$ cat src/rtl/unary_multiplier_stream_if.sv
// Handshake bundle for unary_multiplier_stream: frame control, two serial
// operand streams with valid/ready, and a backpressured result stream.
interface unary_multiplier_stream_if;
    logic start;
    logic mode;
    logic a;
    logic a_valid;
    logic a_ready;
    logic b;
    logic b_valid;
    logic b_ready;
    logic y;
    logic y_valid;
    logic y_ready;
    logic busy;
    logic done;

    modport master (
        output start, mode, a, a_valid, b, b_valid, y_ready,
        input  a_ready, b_ready, y, y_valid, busy, done
    );

    modport slave (
        input  start, mode, a, a_valid, b, b_valid, y_ready,
        output a_ready, b_ready, y, y_valid, busy, done
    );
endinterface

$ cat src/rtl/unary_multiplier_stream.sv
// Streaming unary-bitstream multiplier / scaled adder. Result bits are
// emitted as soon as interval bounds on the partially received operands
// prove that the bit cannot spoil the final ones count (or, with EPSILON>0,
// once the bounds are narrow enough to speculate).
module unary_multiplier_stream #(
    parameter int STREAM_LEN = 32,
    parameter int EPSILON    = 0,
    parameter int CW         = $clog2(STREAM_LEN + 1)
) (
    input logic clk,
    input logic reset,
    unary_multiplier_stream_if.slave bus
);
    localparam int SH = $clog2(STREAM_LEN);
    localparam logic [CW-1:0] LEN = CW'(STREAM_LEN);
    localparam logic [CW-1:0] EPS = CW'(EPSILON);

    localparam logic [1:0] IDLE = 2'd0;
    localparam logic [1:0] RUN  = 2'd1;
    localparam logic [1:0] DONE = 2'd2;

    // Product bound in result ones: floor(x*z / L).
    function automatic logic [CW-1:0] mul_bound(input logic [CW-1:0] x, input logic [CW-1:0] z);
        logic [2*CW-1:0] p;
        p = {{CW{1'b0}}, x} * {{CW{1'b0}}, z};
        return CW'(p >> SH);
    endfunction

    // Scaled-sum bound in result ones: floor((x+z) / 2).
    function automatic logic [CW-1:0] add_bound(input logic [CW-1:0] x, input logic [CW-1:0] z);
        logic [CW:0] s;
        s = {1'b0, x} + {1'b0, z};
        return CW'(s >> 1);
    endfunction

    logic [1:0]    state;
    logic          mode_q;
    logic [CW-1:0] a_cnt, a_ones, b_cnt, b_ones;
    logic [CW-1:0] y_cnt, y_ones;
    logic          y_p0, vld_p0;

    logic [CW-1:0] a_hi, b_hi, lo, hi, rem;
    logic          a_fire, b_fire, y_fire, slot_free;
    logic          one_ok, zero_ok, spec_ok, mid_one, emit, emit_bit;

    assign bus.a_ready = (state == RUN) && (a_cnt < LEN);
    assign bus.b_ready = (state == RUN) && (b_cnt < LEN);
    assign bus.y       = y_p0;
    assign bus.y_valid = vld_p0;
    assign bus.busy    = (state == RUN);
    assign bus.done    = (state == DONE);

    assign a_fire = bus.a_valid && bus.a_ready;
    assign b_fire = bus.b_valid && bus.b_ready;
    assign y_fire = vld_p0 && bus.y_ready;

    // Unreceived operand bits count as ones for the upper bound.
    assign a_hi = a_ones + LEN - a_cnt;
    assign b_hi = b_ones + LEN - b_cnt;
    assign lo   = mode_q ? add_bound(a_ones, b_ones) : mul_bound(a_ones, b_ones);
    assign hi   = mode_q ? add_bound(a_hi, b_hi)     : mul_bound(a_hi, b_hi);
    assign rem  = LEN - y_cnt;

    // A 1 is safe while fewer than lo ones are out; a 0 is safe while the
    // remaining slots can still reach any total up to hi.
    assign one_ok    = y_ones < lo;
    assign zero_ok   = ({1'b0, y_ones} + {1'b0, rem}) > {1'b0, hi};
    assign mid_one   = ({y_ones, 1'b0} + {1'b0, rem}) < ({1'b0, lo} + {1'b0, hi});
    assign spec_ok   = (hi >= lo) && ((hi - lo) <= EPS);
    assign slot_free = !vld_p0 || bus.y_ready;
    assign emit      = (state == RUN) && slot_free && (rem != '0) && (one_ok || zero_ok || spec_ok);
    assign emit_bit  = (one_ok && !zero_ok) || ((one_ok == zero_ok) && mid_one);

    // Frame sequencing: IDLE -> RUN on start, RUN -> DONE after the last result handshake.
    always_ff @(posedge clk or posedge reset) begin
        if (reset) begin
            state  <= IDLE;
            mode_q <= 1'b0;
        end else begin
            case (state)
                IDLE: begin
                    if (bus.start) begin
                        state  <= RUN;
                        mode_q <= bus.mode;
                    end
                end
                RUN: begin
                    if (y_fire && (y_cnt == LEN)) state <= DONE;
                end
                DONE:    state <= IDLE;
                default: state <= IDLE;
            endcase
        end
    end

    // Operand counters: bits received and ones received per stream.
    always_ff @(posedge clk or posedge reset) begin
        if (reset) begin
            a_cnt  <= '0;
            a_ones <= '0;
            b_cnt  <= '0;
            b_ones <= '0;
        end else if ((state == IDLE) && bus.start) begin
            a_cnt  <= '0;
            a_ones <= '0;
            b_cnt  <= '0;
            b_ones <= '0;
        end else begin
            if (a_fire) begin
                a_cnt  <= a_cnt + 1'b1;
                a_ones <= a_ones + CW'(bus.a);
            end
            if (b_fire) begin
                b_cnt  <= b_cnt + 1'b1;
                b_ones <= b_ones + CW'(bus.b);
            end
        end
    end

    // Result stage: load a decided bit into the output register, hold it under backpressure.
    always_ff @(posedge clk or posedge reset) begin
        if (reset) begin
            y_cnt  <= '0;
            y_ones <= '0;
            y_p0   <= 1'b0;
            vld_p0 <= 1'b0;
        end else if ((state == IDLE) && bus.start) begin
            y_cnt  <= '0;
            y_ones <= '0;
            y_p0   <= 1'b0;
            vld_p0 <= 1'b0;
        end else if (emit) begin
            y_p0   <= emit_bit;
            vld_p0 <= 1'b1;
            y_cnt  <= y_cnt + 1'b1;
            y_ones <= y_ones + CW'(emit_bit);
        end else if (y_fire) begin
            vld_p0 <= 1'b0;
            if (y_cnt == LEN) y_p0 <= 1'b0;
        end
    end
endmodule

$ cat src/flat_wrapper.sv
// flat-port wrapper written by rule: the top's interface ports become plain ports
module unary_multiplier_stream_flat 
#(
    parameter int STREAM_LEN = 32,
    parameter int EPSILON    = 0,
    parameter int CW         = $clog2(STREAM_LEN + 1)
)
  (clk, reset, bus_start, bus_mode, bus_a, bus_a_valid, bus_b, bus_b_valid, bus_y_ready, bus_a_ready, bus_b_ready, bus_y, bus_y_valid, bus_busy, bus_done);
  unary_multiplier_stream_if bus_i ();
  input logic clk;
  input logic reset;
  input wire logic [$bits(bus_i.start)-1:0] bus_start;
  input wire logic [$bits(bus_i.mode)-1:0] bus_mode;
  input wire logic [$bits(bus_i.a)-1:0] bus_a;
  input wire logic [$bits(bus_i.a_valid)-1:0] bus_a_valid;
  input wire logic [$bits(bus_i.b)-1:0] bus_b;
  input wire logic [$bits(bus_i.b_valid)-1:0] bus_b_valid;
  input wire logic [$bits(bus_i.y_ready)-1:0] bus_y_ready;
  output wire logic [$bits(bus_i.a_ready)-1:0] bus_a_ready;
  output wire logic [$bits(bus_i.b_ready)-1:0] bus_b_ready;
  output wire logic [$bits(bus_i.y)-1:0] bus_y;
  output wire logic [$bits(bus_i.y_valid)-1:0] bus_y_valid;
  output wire logic [$bits(bus_i.busy)-1:0] bus_busy;
  output wire logic [$bits(bus_i.done)-1:0] bus_done;
  assign bus_i.start = bus_start;
  assign bus_i.mode = bus_mode;
  assign bus_i.a = bus_a;
  assign bus_i.a_valid = bus_a_valid;
  assign bus_i.b = bus_b;
  assign bus_i.b_valid = bus_b_valid;
  assign bus_i.y_ready = bus_y_ready;
  assign bus_a_ready = bus_i.a_ready;
  assign bus_b_ready = bus_i.b_ready;
  assign bus_y = bus_i.y;
  assign bus_y_valid = bus_i.y_valid;
  assign bus_busy = bus_i.busy;
  assign bus_done = bus_i.done;
  unary_multiplier_stream #(.STREAM_LEN(STREAM_LEN), .EPSILON(EPSILON), .CW(CW)) u_core (.clk(clk), .reset(reset), .bus(bus_i));
endmodule
$ cat config.mk
export PLATFORM = asap7
export DESIGN_NAME = unary_multiplier_stream_flat
export DESIGN_NICKNAME = d
export VERILOG_FILES = /design/src/rtl/unary_multiplier_stream_if.sv /design/src/rtl/unary_multiplier_stream.sv /design/src/flat_wrapper.sv
export SDC_FILE = /design/constraint.sdc
export NUM_CORES = 1
export LEC_CHECK = 0
export ABC_AREA = 1
export BUFFER_PORTS_ARGS = -buffer_cell BUFx3_ASAP7_75t_R
export CORE_ASPECT_RATIO = 1.1
export CORE_MARGIN = 0.75
export CORE_UTILIZATION = 40
export CORNER = WC
export DETAILED_ROUTE_END_ITERATION = 10
export PLACE_DENSITY = 0.62
export RECOVER_POWER = 50
export REMOVE_ABC_BUFFERS = 1
export SLEW_MARGIN = 20
export SYNTH_ARGS = -nofsm -noshare
export SYNTH_HDL_FRONTEND = slang
export SYNTH_SLANG_ARGS = --single-unit
$ cat constraint.sdc
# times in ps, capacitances in fF
create_clock -name clk -period 3900 [get_ports clk]
set_clock_uncertainty 20 [all_clocks]
set_input_delay 195 -clock clk [delete_from_list [all_inputs] [get_ports clk]]
set_output_delay 195 -clock clk [all_outputs]
set_load 5 [all_outputs]
==> flow_summary.rst, run 1 <==
.. list-table::
   :header-rows: 1

   * - Metric
     - Value
   * - Run status
     - complete, no violations
   * - Final setup vio count
     - 0
   * - Detailed placer's ending HPWL
     - around 1.3 mm
   * - Area of the core
     - roughly 220 um^2
   * - Worst reg2reg path depth
     - 35
   * - Peak Freq
     - between 0.5 and 0.6 GHz
   * - Post-DRT Antenna Nets
     - 0
   * - Async set or reset register ratio after synthesis
     - 1.000
   * - Transition at the pin with the smallest max-transition slack
     - ~230 ps
   * - Final hold violation count
     - 0
   * - Crit path largest cell delay
     - roughly 180 ps
   * - Worst skew pair latency
     - between 80 and 90 ps
   * - Number of DRC markers in iteration 0
     - roughly 140
   * - Commonest cells in the synthesized netlist
     - INVx1 (141), NOR2x1 (91), NAND2x1 (62)
   * - M2 track demand over resource in global routing
     - 0.1766
   * - Period Utilization, post-route
     - 0.4670
   * - Arrival time of data at the critical path endpoint
     - ~1900 ps
   * - First-pass GRT wire length
     - roughly 2.7 mm
   * - Count of cell types in the netlist
     - 37
   * - Type of origin of the critical path
     - flop
   * - Global Route M4 Usage
     - 0.006522
   * - Most heavily used metal layer in global routing
     - M2
   * - Critical R2R Launch
     - u_core.b_ones[2]$_DFFE_PP0P_
   * - Clock tree root driver cell
     - BUFx4
   * - Final max-slew violation count
     - 0
   * - Post-detailed-route via-to-cell ratio
     - 6.373
   * - Post-CTS Hold Fix Bufs
     - 0
   * - Sequential area share after synthesis
     - 0.1770
   * - Via count of the first global-routing pass
     - 5756
   * - Total GRT Usage
     - 0.07695
   * - Summed instance area of the synthesized netlist
     - roughly 90 um^2
   * - Overflow left after global routing
     - 0
   * - Flop and latch count out of synthesis
     - 41
   * - Relative slew margins
     - 0.2704
   * - RSZ-0062 raised after global routing
     - no
   * - HP Start
     - u_core.b_cnt[5]$_DFFE_PP0P_
   * - Area share of the leading cell type in the synthesized netlist
     - 0.1770
   * - Top-Level Pins
     - 15
   * - Wire length on M4
     - between 60 and 70 um
   * - Setup total negative slack
     - 0 ps
   * - Clock input transition at the sequential cells of the worst setup and hold paths
     - about 33 ps
   * - Worst hold path depth
     - 1
   * - Placement Rows
     - between 50 and 60
   * - H-tree level count
     - 2
   * - Initial Util
     - 0.4048
   * - Final Critical Period
     - roughly 1800 ps
   * - Total of max-cap violations
     - 0
   * - Layout net count
     - 860
   * - Biggest area contributors in the synthesized netlist
     - DFFASRHQNx1 (18%), FAx1 (13%), NOR2x1 (9.1%)
   * - Cell taking the most area after synthesis
     - DFFASRHQNx1
   * - Number of detailed-routing iterations run before antenna repair
     - 4
   * - Class of the tightest hold or removal check
     - flop to flop
   * - Dominant cell by count in the synthesized netlist
     - INVx1
   * - Pin count of the biggest net entering global routing
     - 25
   * - Register-to-register path setup slack
     - around 2100 ps
   * - Clock sink total
     - 41
   * - Die width
     - 15.63 um
   * - Class of the most critical setup path
     - flop to flop
   * - TritonCTS Buffers
     - 5
   * - Required arrival time at the worst endpoint
     - roughly 3900 ps
   * - Worst Hold Endpoint
     - u_core.b_cnt[5]$_DFFE_PP0P_
   * - Antenna cells
     - 0
   * - Total vias in the final route
     - around 5800
   * - Largest fanout on the critical path
     - 12
   * - Dominant register cell in the synthesized netlist
     - DFFASRHQNx1
   * - Cell with the biggest individual delay on the critical path
     - DFFASRHQNx1
   * - YS warnings
     - 1
   * - Maximum buffer depth of the clock tree
     - 2
   * - Floorplan die area
     - 266.3 um^2
   * - Detailed-routed wire length on M3
     - around 850 um
   * - Post-CTS setup-driven buffer insertion count
     - 0
   * - Cell type with the highest occurrence count on the critical path
     - FAx1
   * - I/O Buffers
     - 14
   * - Fraction of final layout cells with drive strength greater than 1
     - 0.2111
   * - Post-DR wirelength/cell
     - 1.715 um
   * - Reg-to-reg endpoint
     - u_core.y_ones[3]$_DFFE_PP0P_
   * - Routed Wire Length
     - between 1.5 and 2 mm
   * - Syn Inst Count
     - approximately 760
   * - Post-detailed-route DRC marker count
     - 0
   * - Height of the die
     - around 17 um
   * - GR Layer Usage M3
     - 0.1737
   * - TritonCTS clock tree
     - done
   * - Cells resized by post-CTS repair
     - 0
   * - Area Growth Syn to Fin
     - 6.094%
   * - Syn Area/Cell
     - 0.1163 um^2
   * - Routability congestion estimate
     - between 0.5 and 0.6
   * - Fillers
     - roughly 1200
   * - Detailed-routing wirelength on M2
     - between 600 and 700 um
   * - Worst setup EP type
     - flop
cell type report:
cell class | instances | area (um^2) | area share
Inverter | 144 | 6.342 | 0.06809
Multi-Input combinational cell | 540 | 63.36 | 0.6802
Clock buffer | 8 | 0.9914 | 0.01064
Sequential cell | 41 | 15.54 | 0.1668
Timing Repair Buffer | 22 | 1.793 | 0.01925
Tap cell | 114 | 3.324 | 0.03569
Tie cell | 41 | 1.793 | 0.01925
worst max-delay path by stage:
stage | start | to | slack, ps | cells after the start
after floorplan | u_core.a_ones[1]$_DFFE_PP0P_ | u_core.y_ones[2]$_DFFE_PP0P_ | 2069 | 35
after global placement | u_core.b_ones[2]$_DFFE_PP0P_ | u_core.y_ones[2]$_DFFE_PP0P_ | 2107 | 35
after detailed placement | u_core.b_ones[1]$_DFFE_PP0P_ | u_core.y_ones[2]$_DFFE_PP0P_ | 2085 | 36
after CTS | u_core.b_ones[2]$_DFFE_PP0P_ | u_core.y_ones[3]$_DFFE_PP0P_ | 2077 | 35
after global routing | u_core.b_ones[0]$_DFFE_PP0P_ | u_core.y_ones[3]$_DFFE_PP0P_ | 1991 | 37
final | u_core.b_ones[2]$_DFFE_PP0P_ | u_core.y_ones[3]$_DFFE_PP0P_ | 2079 | 35
layout by cell type, fill, tap and decap left out, types with 3 or more instances in the layout:
master / n
XOR2x2: 47
NOR2x1: 91
DFFASRHQNx1: 41
AOI21x1: 50
XNOR2x2: 15
BUFx3: 13
NAND2x1: 62
INVx2: 3
MAJx2: 10
AND3x1: 37
BUFx4: 5
AO21x1: 36
INVx1: 141
BUFx2: 10
TIEHIx1: 41
OAI21x1: 42
OR3x1: 11
FAx1: 56
AO32x1: 6
OA21x2: 19
AND2x2: 33
metal layers:
metal  up-vias  share of wire
M1        2265              -
M3         193           0.54
M5           0          0.011
M2        3330           0.40
M4          11          0.043
M6           0              0
M7           -              0
critical path, delay by kind of cell (launching register included):
| kind | cells | cell delay (ps) |
|---|---|---|
| xor gates and xnor gates | 4 | 253 |
| and+or+nand+nor | 8 | 225 |
| AOI/OAI and AO/OA | 10 | 327 |
| adders and majority gates | 8 | 619 |
| DFF | 1 | 176 |
| buffers and inverters | 5 | 170 |
registers in the layout (all words and copies together), names as in the netlist:
signal and flops:
u_core.a_ones 6, u_core.b_cnt 6, u_core.bus.y 1, u_core.b_ones 6, u_core.a_cnt 6, u_core.bus.y_valid 1
u_core.mode_q 1, u_core.y_cnt 6, u_core.y_ones 6, u_core.state 2
through the flow:
stage / instances / area (um^2) / utilization / hold slack, ps / setup slack (ps)
2_1_floorplan: 766 / 87.04 / - / 73.77 / 2069
3_3_place_gp: 902 / 92.19 / 0.4250 / 81.03 / 2107
3_5_place_dp: 902 / 92.19 / 0.4250 / 82.20 / 2085
4_1_cts: 910 / 93.18 / 0.4296 / 81.86 / 2077
5_1_grt: 910 / 93.15 / 0.4295 / 84.78 / 1991
6_report: 910 / 93.15 / 0.4295 / 79.85 / 2079
logic make-up after synthesis:
family,synth area share
other,0.0004982
AOI/OAI and AO/OA,0.2011
and+or+nand+nor,0.2582
buffers and inverters,0.1008
DFF,0.1770
xor gates and xnor gates,0.1172
adders and majority gates,0.1451
Power of run 1 is left out: the tool's default activity adds up to more than one toggle a clock period on the data nets, which glitch-free logic cannot reach.
==> inputs of run 2 (changes only) <==
Settings changed: ABC_AREA 1 to 0.
Clock period 3900 ps to 1886 ps, I/O delays scaled along.
==> run 2 against run 1 <==
  * Utilization up 0.55 points
  * Highest routed layer unchanged
  * Largest cell class unchanged
  * Flip-flop and latch count unchanged
  * Final area down 5.3%
  * Routed wire length down 0.83%
  * Via count down 4.0%
  * Worst hold slack worse by 62 ps
  * Cell count down 9.9%
  * Count of clock-buffer cells in the layout down 3
  * Non-clock buffer count up 8
==> flow_summary.rst, run 2 <==
.. list-table::
   :header-rows: 1

   * - Metric
     - Value
   * - Top layer used by detailed routing
     - M5
   * - Reg-to-reg endpoint
     - u_core.y_ones[5]$_DFFE_PP0P_
   * - Routed Wire Length
     - 1.548 mm (-0.83%)
   * - Worst hold path depth
     - 3 (+2)
   * - Maximum buffer depth of the clock tree
     - 2 (unchanged)
   * - Wire length on M4
     - 81 um (+21%)
   * - Final Critical Period
     - 1808 ps (-13.39 ps)
   * - Post-DRT Antenna Nets
     - 0 (unchanged)
   * - Arrival time of data at the critical path endpoint
     - 1845 ps (-11 ps)
   * - Flop and latch count out of synthesis
     - 41 (unchanged)
   * - Crit path largest cell delay
     - 120 ps (-56 ps)
   * - Floorplan die area
     - 252.5 um^2 (-5.2%)
   * - Final setup vio count
     - 0 (unchanged)
   * - Class of the most critical setup path
     - flop to flop
   * - Post-CTS Hold Fix Bufs
     - 0 (unchanged)
   * - Initial Util
     - 0.4082 (+0.003404)
   * - Via count of the first global-routing pass
     - 5338 (-7.3%)
   * - Overflow left after global routing
     - 0 (unchanged)
   * - Summed instance area of the synthesized netlist
     - 82.81 um^2 (-5.7%)
   * - Number of detailed-routing iterations run before antenna repair
     - 4 (unchanged)
   * - Cells resized by post-CTS repair
     - 0 (unchanged)
   * - Largest fanout on the critical path
     - 6 (-6)
   * - Register-to-register path setup slack
     - 78 ps (-2001 ps)
   * - Area share of the leading cell type in the synthesized netlist
     - 0.1877 (+0.01066)
   * - Critical R2R Launch
     - u_core.a_cnt[1]$_DFFE_PP0P_
   * - Instance area after placement
     - 87.52 um^2 (-5.1%)
   * - Total GRT Usage
     - 0.07673 (-0.0002176)
   * - Final cell utilization of the core
     - 0.4350 (+0.005543)
   * - Commonest cells in the synthesized netlist
     - INVx1 (96), FAx1 (56), XNOR2x2 (53)
   * - Top-Level Pins
     - 15 (unchanged)
   * - Number of DRC markers in iteration 0
     - 114 (-19%)
   * - Worst reg2reg path depth
     - 35 (unchanged)
   * - Pin count of the biggest net entering global routing
     - 36 (+44%)
   * - H-tree level count
     - 2 (unchanged)
   * - Dominant register cell in the synthesized netlist
     - DFFASRHQNx1
   * - Setup total negative slack
     - 0 ps (unchanged)
   * - Required arrival time at the worst endpoint
     - 1924 ps (-2011 ps)
   * - Most frequent cells in the layout
     - INVx1 (96), FAx1 (56), XNOR2x2 (53)
   * - Total of max-cap violations
     - 0 (unchanged)
   * - Routability congestion estimate
     - 0.5606 (-4.4%)
   * - Total vias in the final route
     - 5565 (-4.0%)
   * - I/O Buffers
     - 14 (unchanged)
   * - Type of origin of the critical path
     - flop
   * - Peak Freq
     - 0.5531 GHz (+0.74%)
   * - Commonest non-fill, non-tap cell in the layout
     - INVx1
   * - Clock input transition at the sequential cells of the worst setup and hold paths
     - 41 ps (+8 ps)
   * - TritonCTS clock tree
     - done
   * - Cell with the biggest individual delay on the critical path
     - DFFASRHQNx1
   * - Die width
     - 15.22 um (-2.6%)
   * - Clock tree root driver cell
     - BUFx4
   * - Sequential area share after synthesis
     - 0.1877 (+0.01066)
   * - Transition at the pin with the smallest max-transition slack
     - 298.7 ps (+65.22 ps)
   * - Final instance area
     - 88.25 um^2 (-5.3%)
   * - Cell taking the most area after synthesis
     - DFFASRHQNx1
   * - Antenna cells
     - 0 (unchanged)
   * - Clock sink total
     - 41 (unchanged)
   * - Post-DR wirelength/cell
     - 1.888 um (+10%)
   * - Area Growth Syn to Fin
     - 6.567%
   * - Placement Rows
     - 55 (-3.5%)
   * - YS warnings
     - 1 (unchanged)
   * - First-pass GRT wire length
     - 2.547 mm (-5.2%)
   * - Count of cell types in the netlist
     - 42 (+14%)
   * - Async set or reset register ratio after synthesis
     - 1.000 (unchanged)
   * - Layout net count
     - 774 (-10%)
   * - Relative slew margins
     - 0.06655 (-0.2038)
   * - Height of the die
     - 16.59 um (-2.6%)
   * - Detailed-routing wirelength on M2
     - 594 um (-5.4%)
   * - Period Utilization, post-route
     - 0.9586 (+0.4916)
   * - TritonCTS Buffers
     - 5 (unchanged)
   * - Fraction of final layout cells with drive strength greater than 1
     - 0.3310 (+0.1199)
   * - Dominant cell by count in the synthesized netlist
     - INVx1
   * - Worst Hold Endpoint
     - u_core.bus.y_valid$_DFFE_PP0P_
   * - Biggest area contributors in the synthesized netlist
     - DFFASRHQNx1 (19%), FAx1 (14%), XNOR2x2 (10%)
   * - Syn Inst Count
     - 666 (-12%)
   * - Class of the tightest hold or removal check
     - input pin to flop
   * - Detailed-routed wire length on M3
     - 852 um (+0.47%)
   * - Worst skew pair latency
     - 84 ps (+2 ps)
   * - Worst setup EP type
     - flop
   * - RSZ-0062 raised after global routing
     - no
   * - Cell type with the highest occurrence count on the critical path
     - FAx1
   * - Final hold violation count
     - 0 (unchanged)
   * - Run status
     - complete, no violations
   * - Detailed placer's ending HPWL
     - 1.273 mm (-4.0%)
   * - Final max-slew violation count
     - 0 (unchanged)
   * - HP Start
     - bus_y_ready
   * - Post-detailed-route DRC marker count
     - 0 (unchanged)
   * - Area of the core
     - 202.9 um^2 (-6.5%)
   * - Post-detailed-route via-to-cell ratio
     - 6.787 (+6.5%)
   * - Syn Area/Cell
     - 0.1243 um^2 (+6.9%)
   * - Post-CTS setup-driven buffer insertion count
     - 0 (unchanged)
-- run 2: changes by cell type in the layout (fill, tap and decap cells not counted), sizes merged, moves of 11 or more --
cell   before  now
NAND2      64   51
MAJ        10   29
AO21       36   19
OR2         2   22
XNOR2      15   55
XOR2       49   22
INV       144  102
OA21       19    8
OAI21      42   13
AND3       37   48
NOR2       93   40
AOI21      50    4
-- run 2: logic make-up after synthesis --
logic type,Yosys count,synth area share
buffers and inverters,133,0.08486
DFF,41,0.1877
other,1,0.0005282
AOI/OAI and AO/OA,68,0.09754
adders and majority gates,85,0.1840
xor gates and xnor gates,77,0.1496
and+or+nand+nor,261,0.2958
-- run 2: area by class of cell --
type	instances	area (um^2)
clock buffer	5	0.5103
clock inverter	3	0.2624
sequential	41	15.54
inverter	99	4.374
timing repair buffer	30	2.362
multi-input combinational	491	60.20
fill	1042	114.6
tap	110	3.208
tie	41	1.793
-- run 2: stage by stage --
stage,worst slack (ps),std cells,hold WS [ps]
final,78.16,820,18.10
after global routing,3.499,820,14.14
after CTS,76.07,820,15.12
after detailed placement,79.40,812,93.04
after global placement,103.0,812,87.97
after floorplan,22.75,672,83.56
-- run 2: per-layer routing --
metal,GRT usage,up-vias
M7,0,-
M6,0,0
M5,0.01266,0
M4,0.006973,20
M3,0.1689,231
M2,0.1806,3255
M1,-,2059
-- run 2: worst max-delay path by stage --
stage                                 start                           end  slack (ps)
2_1_floorplan  u_core.a_ones[1]$_DFFE_PP0P_   u_core.y_cnt[5]$_DFFE_PP0P_          23
3_3_place_gp    u_core.a_cnt[1]$_DFFE_PP0P_  u_core.y_ones[5]$_DFFE_PP0P_         103
3_5_place_dp    u_core.a_cnt[1]$_DFFE_PP0P_  u_core.y_ones[5]$_DFFE_PP0P_          79
4_1_cts         u_core.a_cnt[1]$_DFFE_PP0P_  u_core.y_ones[5]$_DFFE_PP0P_          76
5_1_grt         u_core.a_cnt[1]$_DFFE_PP0P_  u_core.y_ones[5]$_DFFE_PP0P_           3
6_report        u_core.a_cnt[1]$_DFFE_PP0P_  u_core.y_ones[5]$_DFFE_PP0P_          78
-- run 2: critical path, delay by kind of cell (launching register included) --
family                   cells  cell delay (ps)
AO/OA/AOI/OAI                1               26
adder cells (fa/ha/maj)     11              625
flip-flops                   1              120
XOR/XNOR                     4              219
buffers and inverters        5              153
AND/OR/NAND/NOR             14              614
Power of run 2 is left out for the same reason.
